===== config.mk =====
export PLATFORM = asap7
export DESIGN_NAME = divisor_parametrizado
export DESIGN_NICKNAME = d
export VERILOG_FILES = /design/src/rtl/divisor_parametrizado.sv
export SDC_FILE = /design/constraint.sdc
export NUM_CORES = 1
export LEC_CHECK = 0
export ABC_CLOCK_PERIOD_IN_PS = 1570
export BUFFER_PORTS_ARGS = -buffer_cell BUFx2_ASAP7_75t_R
export CORE_UTILIZATION = 68
export CORNER = TC
export DETAILED_ROUTE_END_ITERATION = 10
export GPL_ROUTABILITY_DRIVEN = 0
export PLACE_DENSITY_LB_ADDON = 0.3
export SLEW_MARGIN = 25
export SYNTH_ARGS = -nofsm -noshare
export SYNTH_HDL_FRONTEND = slang
export SYNTH_SLANG_ARGS = --single-unit

===== constraint.sdc =====
# times in ps, capacitances in fF
create_clock -name clock -period 1570 [get_ports clock]
set_input_delay 78.5 -clock clock [delete_from_list [all_inputs] [get_ports clock]]
set_output_delay 78.5 -clock clock [all_outputs]
set_load 1 [all_outputs]

===== src/rtl/divisor_parametrizado.sv =====
// Multi-channel programmable clock-enable divider: one tick and one square wave per channel.
// Define DIVISOR_CASCADE_EN to chain channel k onto the ticks of channel k-1.
module divisor_parametrizado #(
    parameter int          COUNT_WIDTH = 32,
    parameter int          NUM_CH      = 2,
    parameter int unsigned DEFAULT_DIV = 50000000
) (
    input  logic                          clock,
    input  logic                          reset,
    input  logic                          enable,
    input  logic                          sync,
    input  logic [NUM_CH-1:0]             load,
    input  logic [NUM_CH*COUNT_WIDTH-1:0] div_value,
    output logic [NUM_CH-1:0]             tick_out,
    output logic [NUM_CH-1:0]             square_out
);

    localparam logic [COUNT_WIDTH-1:0] DEF_DIV = COUNT_WIDTH'(DEFAULT_DIV);

    for (genvar k = 0; k < NUM_CH; k++) begin : g_ch
        logic [COUNT_WIDTH-1:0] cnt_q, cnt_d;
        logic [COUNT_WIDTH-1:0] div_act_q, div_act_d;
        logic [COUNT_WIDTH-1:0] div_pend_q, div_pend_d;
        logic                   pend_q, pend_d;
        logic                   tick_q, tick_d;
        logic                   square_q, square_d;
        logic [COUNT_WIDTH-1:0] div_in;
        logic                   adv;
        logic                   wrap;
        logic                   upd_sq;
        logic [COUNT_WIDTH:0]   half;

        assign div_in = div_value[k*COUNT_WIDTH +: COUNT_WIDTH];
        assign wrap   = (cnt_q == div_act_q - COUNT_WIDTH'(1));

`ifdef DIVISOR_CASCADE_EN
        if (k == 0) begin : g_adv_root
            assign adv = enable;
        end else begin : g_adv_chain
            assign adv = enable & tick_out[k-1];
        end
`else
        assign adv = enable;
`endif

        always_comb begin
            cnt_d      = cnt_q;
            div_act_d  = div_act_q;
            div_pend_d = div_pend_q;
            pend_d     = pend_q;
            tick_d     = tick_q;
            square_d   = square_q;
            upd_sq     = 1'b0;
            half       = '0;
            if (sync) begin
                cnt_d    = '0;
                tick_d   = 1'b0;
                square_d = 1'b0;
                pend_d   = 1'b0;
                if (load[k]) begin
                    div_act_d  = div_in;
                    div_pend_d = div_in;
                end else if (pend_q) begin
                    div_act_d = div_pend_q;
                end
            end else begin
                if (div_act_q == '0) begin
                    cnt_d    = '0;
                    tick_d   = 1'b0;
                    square_d = 1'b0;
                    if (pend_q) begin
                        div_act_d = div_pend_q;
                        pend_d    = 1'b0;
                    end
                end else if (adv) begin
                    upd_sq = 1'b1;
                    if (wrap) begin
                        cnt_d  = '0;
                        tick_d = 1'b1;
                        // New ratio only takes effect on a period boundary
                        if (pend_q) begin
                            div_act_d = div_pend_q;
                            pend_d    = 1'b0;
                        end
                    end else begin
                        cnt_d  = cnt_q + COUNT_WIDTH'(1);
                        tick_d = 1'b0;
                    end
                end else begin
                    tick_d = 1'b0;
                end
                if (load[k]) begin
                    div_pend_d = div_in;
                    pend_d     = 1'b1;
                end
            end
            // One extra bit so an all-ones divide value does not overflow
            half = ({1'b0, div_act_d} + (COUNT_WIDTH+1)'(1)) >> 1;
            if (upd_sq) begin
                square_d = ({1'b0, cnt_d} < half);
            end
        end

        always_ff @(posedge clock) begin
            if (reset) begin
                cnt_q      <= '0;
                div_act_q  <= DEF_DIV;
                div_pend_q <= '0;
                pend_q     <= 1'b0;
                tick_q     <= 1'b0;
                square_q   <= 1'b0;
            end else begin
                cnt_q      <= cnt_d;
                div_act_q  <= div_act_d;
                div_pend_q <= div_pend_d;
                pend_q     <= pend_d;
                tick_q     <= tick_d;
                square_q   <= square_d;
            end
        end

        assign tick_out[k]   = tick_q;
        assign square_out[k] = square_q;
    end

endmodule


* Word level (Yosys, flattened, before mapping) *
Index checks and enable logic that the tools add are counted.

word-level totals
  register bits = 198
  input port bits = 70
  output and inout bits = 4

cells by class
  $add $sub $neg = 6
  order comparisons = 2
  equality and inequality tests = 2
  multiplexer cells = 41
  bitwise logic cells = 1
  reductions and logical operators = 13

operator list
  cell                     count
  $mux W32                 20
  $add A32 B1 Y33 const B  2
  $add A32 B1 Y32 const B  2
  $eq A32 B32 Y1           2
  $logic_not A32 Y1        2
  $lt A32 B32 Y1           2
  $sub A32 B1 Y32 const B  2
  $mux W1                  21
  $reduce_bool A3 Y1       6
  $reduce_or A4 Y1         2
  $reduce_and A2 Y1        2
  $reduce_or A2 Y1         1
  $not A1 Y1               1

* Longest topological paths before layout *
  depth after elaboration = 9
  depth in mapped cells = 24

* Worst setup path after synthesis *
No wires, ideal clock.

  kind = register -> register
  start point = register g_ch[0].div_act_q[14]
  end point = register g_ch[0].square_q
  setup time = 6.3 ps
  arrival time = 779.3 ps
  data required time = 1,563.7 ps
  path slack = 784.4 ps
  cell stages (with the launch flop) = 20
  period minus slack after synthesis = 785.6 ps
  cells stage by stage = DFFHQNx1 AND5x1 AND5x1 AND4x1 XNOR2x2 OR4x1 OR3x2 BUFx6f OA211x2 AOI211x1 AND5x2 AND5x2 AND5x1 XNOR2x2 XNOR2x2 AND2x4 AND4x1 NAND3x1 OA211x2 OA221x2

between the ends
  word-level cells in the longest chain between the ends = 9

RTL lines
  what                    RTL line  text
  start, declared         22        logic [COUNT_WIDTH-1:0] div_act_q, div_act_d;
  start signal, assigned  114       div_act_q <= div_act_d;
  $sub A32 B1 Y32         34        assign wrap = (cnt_q == div_act_q - COUNT_WIDTH'(1));
  $eq A32 B32 Y1          34
  $mux W32                77        if (wrap) begin
  $mux W32                75        end else if (adv) begin
  $mux W32                67        if (div_act_q == '0) begin
  $mux W32                55        if (sync) begin
  $add A32 B1 Y33         98        half = ({1'b0, div_act_d} + (COUNT_WIDTH+1)'(1)) >> 1;
  $lt A32 B32 Y1          100       square_d = ({1'b0, cnt_d} < half);
  $mux W1                 99        if (upd_sq) begin
  end signal, assigned    118       square_q <= square_d;
  end, declared           26        logic square_q, square_d;

Parallel ways exist; a longest one is shown, timed or not.
A chain may end at the register's enable or synchronous reset.

* Worst setup path after layout *
  start point = register g_ch[1].div_act_q[2]
  end point = register g_ch[1].square_q

between the ends
  word-level cells in the longest chain between the ends = 9

RTL lines
  what                    RTL line
  start, declared         22
  start signal, assigned  114
  $sub A32 B1 Y32         34
  $eq A32 B32 Y1          34
  $mux W32                77
  $mux W32                75
  $mux W32                67
  $mux W32                55
  $add A32 B1 Y33         98
  $lt A32 B32 Y1          100
  $mux W1                 99
  end signal, assigned    118
  end, declared           26

Parallel ways exist; a longest one is shown, timed or not.

==> results.json <==
{
  "relSlewSlack_pct": 33.97,
  "worst_pin_slew_ps": 211.3,
  "ioPinCount": 74,
  "die_area_um2": 491.6,
  "num_vias": 21780,
  "synthesis.nets": 2387,
  "crit_slowest_cell": "AND4x1",
  "slew_viol_final": 0,
  "synth.area.top_cells": "DFFHQNx1 21%, XNOR2x2 6.9%, AND2x2 6.4%",
  "stdcell_count": 2434,
  "setup_ws_ps": 561.6,
  "fmax_mhz": 991.7,
  "die_x_um": 22.17,
  "cts-htree-levels": 4,
  "arrival_ps": 1094,
  "yosysTopAreaCell": "DFFHQNx1",
  "row_count": 74,
  "grt_pass1_vias": 19590,
  "dp_slack_ps": 540.9,
  "fin_util_pct": 70.21,
  "avgSynthCellArea_um2": 0.1194,
  "finalCritPeriodShare_pct": 64.23,
  "cp_data_required_time_ps": 1656,
  "grt_max_degree": 72,
  "r2r_slack_ps": 562,
  "rr_startpoint": "g_ch[1].div_act_q[2]",
  "io_buffers": 73,
  "firstDrtPassIters": 4,
  "final_cell_area_um2": 282.5,
  "dpl.hpwl_um": 4802,
  "placed_area_um2": 275.7,
  "drc": 0,
  "syn_inst": 2317,
  "status": "completed",
  "path_common_cell": "AND4x1",
  "area.sequential_um2": 57.74,
  "clkLatencyLatePin_ps": 96,
  "post_cts_resized": 0,
  "cts_tree": "built",
  "track_usage_pct": 15.75,
  "netlist_area_um2": 276.7,
  "syn2layout_area_growth_pct": 2.108,
  "startpoint": "g_ch[1].div_act_q[2]",
  "fillers": 2140,
  "holdWs_ps": 7.002,
  "hold_path.class": "input pin to flop",
  "finalHoldViolCount": 0,
  "crit_path_max_fanout": 18,
  "ir_drop_mv": 0.7118,
  "fp.dieH_um": 22.17,
  "final.setup.tns_ps": 0,
  "grt_overflow": 0,
  "via_per_inst": 8.948,
  "cp-end-kind": "flop",
  "mostFrequentLayoutCells": "203 x AND2x2, 203 x NAND2x1, 198 x DFFHQNx1",
  "clk_pin_slew_ps": 20,
  "start_kind": "flop",
  "worstSetupPathType": "flop to flop",
  "final.setup_skew_ps": 7.710,
  "maxCapViolations": 0,
  "rsz0062_at_grt": "no",
  "drt_iter0_markers": 697,
  "placed_cells": 2396,
  "synth_cell_type_count": 48,
  "async_flop_share_pct": 0,
  "synth_warnings": 1,
  "synth-seq-cells": 198,
  "netlist.area_leader.share_pct": 20.87,
  "start_util_pct": 68.76,
  "clk_path_buf_depth": 2,
  "cts_made_buffers": 17,
  "cts.sinks": 198,
  "total_power_mw": 0.4169,
  "hp-start": "div_value[26]",
  "multiInputGateArea_um2": 201.5,
  "antennaDiodeCount": 0,
  "routed_wl_um": 6437,
  "p_leak_nw": 247.0,
  "min_period_ps": 1008,
  "fin_nets": 2343,
  "p_per_area_nw_per_um2": 1476,
  "ys_seq_area_share_pct": 20.87,
  "cts_root_buffer": "BUFx4",
  "setup-violations-final": 0,
  "cp_slowest_stage_delay_ps": 106,
  "ant_nets": 0,
  "wl_per_cell_um": 2.645,
  "drive_above_1_share_pct": 38.15,
  "core_area_um2": 402.4,
  "grt_pass1_wl_um": 9878,
  "ys.flop_type": "DFFHQNx1",
  "crit_chain": "AND4x1 > AND4x1 > XNOR2x2 > OR5x1 > OR4x1 > OR5x1 > OA21x2 > AOI211x1 > AND4x1 > AND4x1 > BUFx6f > BUFx6f > AND3x1 > NAND2x1 > OR2x2 > OR4x1 > AOI211x1 > AND5x1 > OA31x2 > OAI21x1"
}
==> routing by layer <==
| layer | wire length, um | global-route usage [%] |
|---|---|---|
| M7 | 0 | 0 |
| M2 | 2135 | 33.48 |
| M5 | 216 | 4.181 |
| M4 | 659 | 3.041 |
| M6 | 2 | 0 |
| M3 | 3424 | 35.17 |
==> power breakdown <==
part	internal (mW)	switching [mW]
Sequential	0.156	0.0100
Clock	0.0683	0.0610
Combinational	0.0581	0.0629
Total	0.283	0.134
==> repair_timing <==
item	CTS	global route
setup buffers	0	0
hold buffers	0	4
endpoints found under the hold margin	0	4
==> critical path: cells and delay by family, from the launching register on <==
family,cells,cell delay [ps]
simple gates,12,667
flops,1,76
compound gates,5,127
xor+xnor,1,49
buf+inv,2,60
==> state kept, by name (all words and copies together), names as in the netlist <==
signal,cells
g_ch.cnt_q,64
g_ch.div_act_q,64
g_ch.div_pend_q,64
g_ch.pend_q,2
g_ch.square_q,2
g_ch.tick_q,2
==> final cells by class <==
cell class / instances / area share, %
Tap cell: 148 / 1.528
Clock buffer: 25 / 1.765
Inverter: 124 / 1.940
Multi-Input combinational cell: 1840 / 71.33
Timing Repair Buffer: 92 / 2.565
Clock inverter: 7 / 0.4335
Sequential cell: 198 / 20.44
==> synth_stat cells (3+ instances only) <==
| cell | number |
|---|---|
| AND2x2 | 203 |
| NAND2x1 | 203 |
| DFFHQNx1 | 198 |
| AND3x1 | 175 |
| NOR2x1 | 140 |
| BUFx2 | 132 |
| AO21x1 | 131 |
| INVx1 | 123 |
| OA21x2 | 120 |
| XNOR2x2 | 119 |
| OA211x2 | 109 |
| XOR2x2 | 80 |
| AND4x1 | 74 |
| OR3x1 | 72 |
| OR2x2 | 56 |
| AOI21x1 | 41 |
| OAI21x1 | 39 |
| OR4x1 | 33 |
| AO221x1 | 32 |
| AND5x1 | 26 |
| AOI211x1 | 25 |
| NAND3x1 | 24 |
| OR5x1 | 24 |
| NOR3x1 | 21 |
| BUFx3 | 17 |
| AO32x1 | 13 |
| AO211x2 | 8 |
| AOI22x1 | 8 |
| OA22x2 | 8 |
| AND5x2 | 7 |
| AO31x2 | 7 |
| AOI221x1 | 7 |
| OA31x2 | 7 |
| BUFx6f | 6 |
| MAJx2 | 6 |
| OAI22x1 | 4 |
| OA221x2 | 3 |
==> kinds of logic after synthesis <==
family | count (synthesis) | synth area share, %
buffers and inverters | 279 | 6.297
AOI/OAI and AO/OA | 566 | 24.21
DFF | 198 | 20.87
xor gates and xnor gates | 201 | 11.66
adders and majority gates | 6 | 0.2845
and+or+nand+nor | 1067 | 36.68
==> final timing paths <==
check / endpoint / cells after the start
max: g_ch[1].square_q / 20
min: g_ch[0].div_pend_q[26] / 2
max reg2reg: g_ch[1].square_q / 20
min reg2reg: g_ch[1].div_pend_q[27] / 2
No activity file was read; power rests on OpenSTA's default activity.
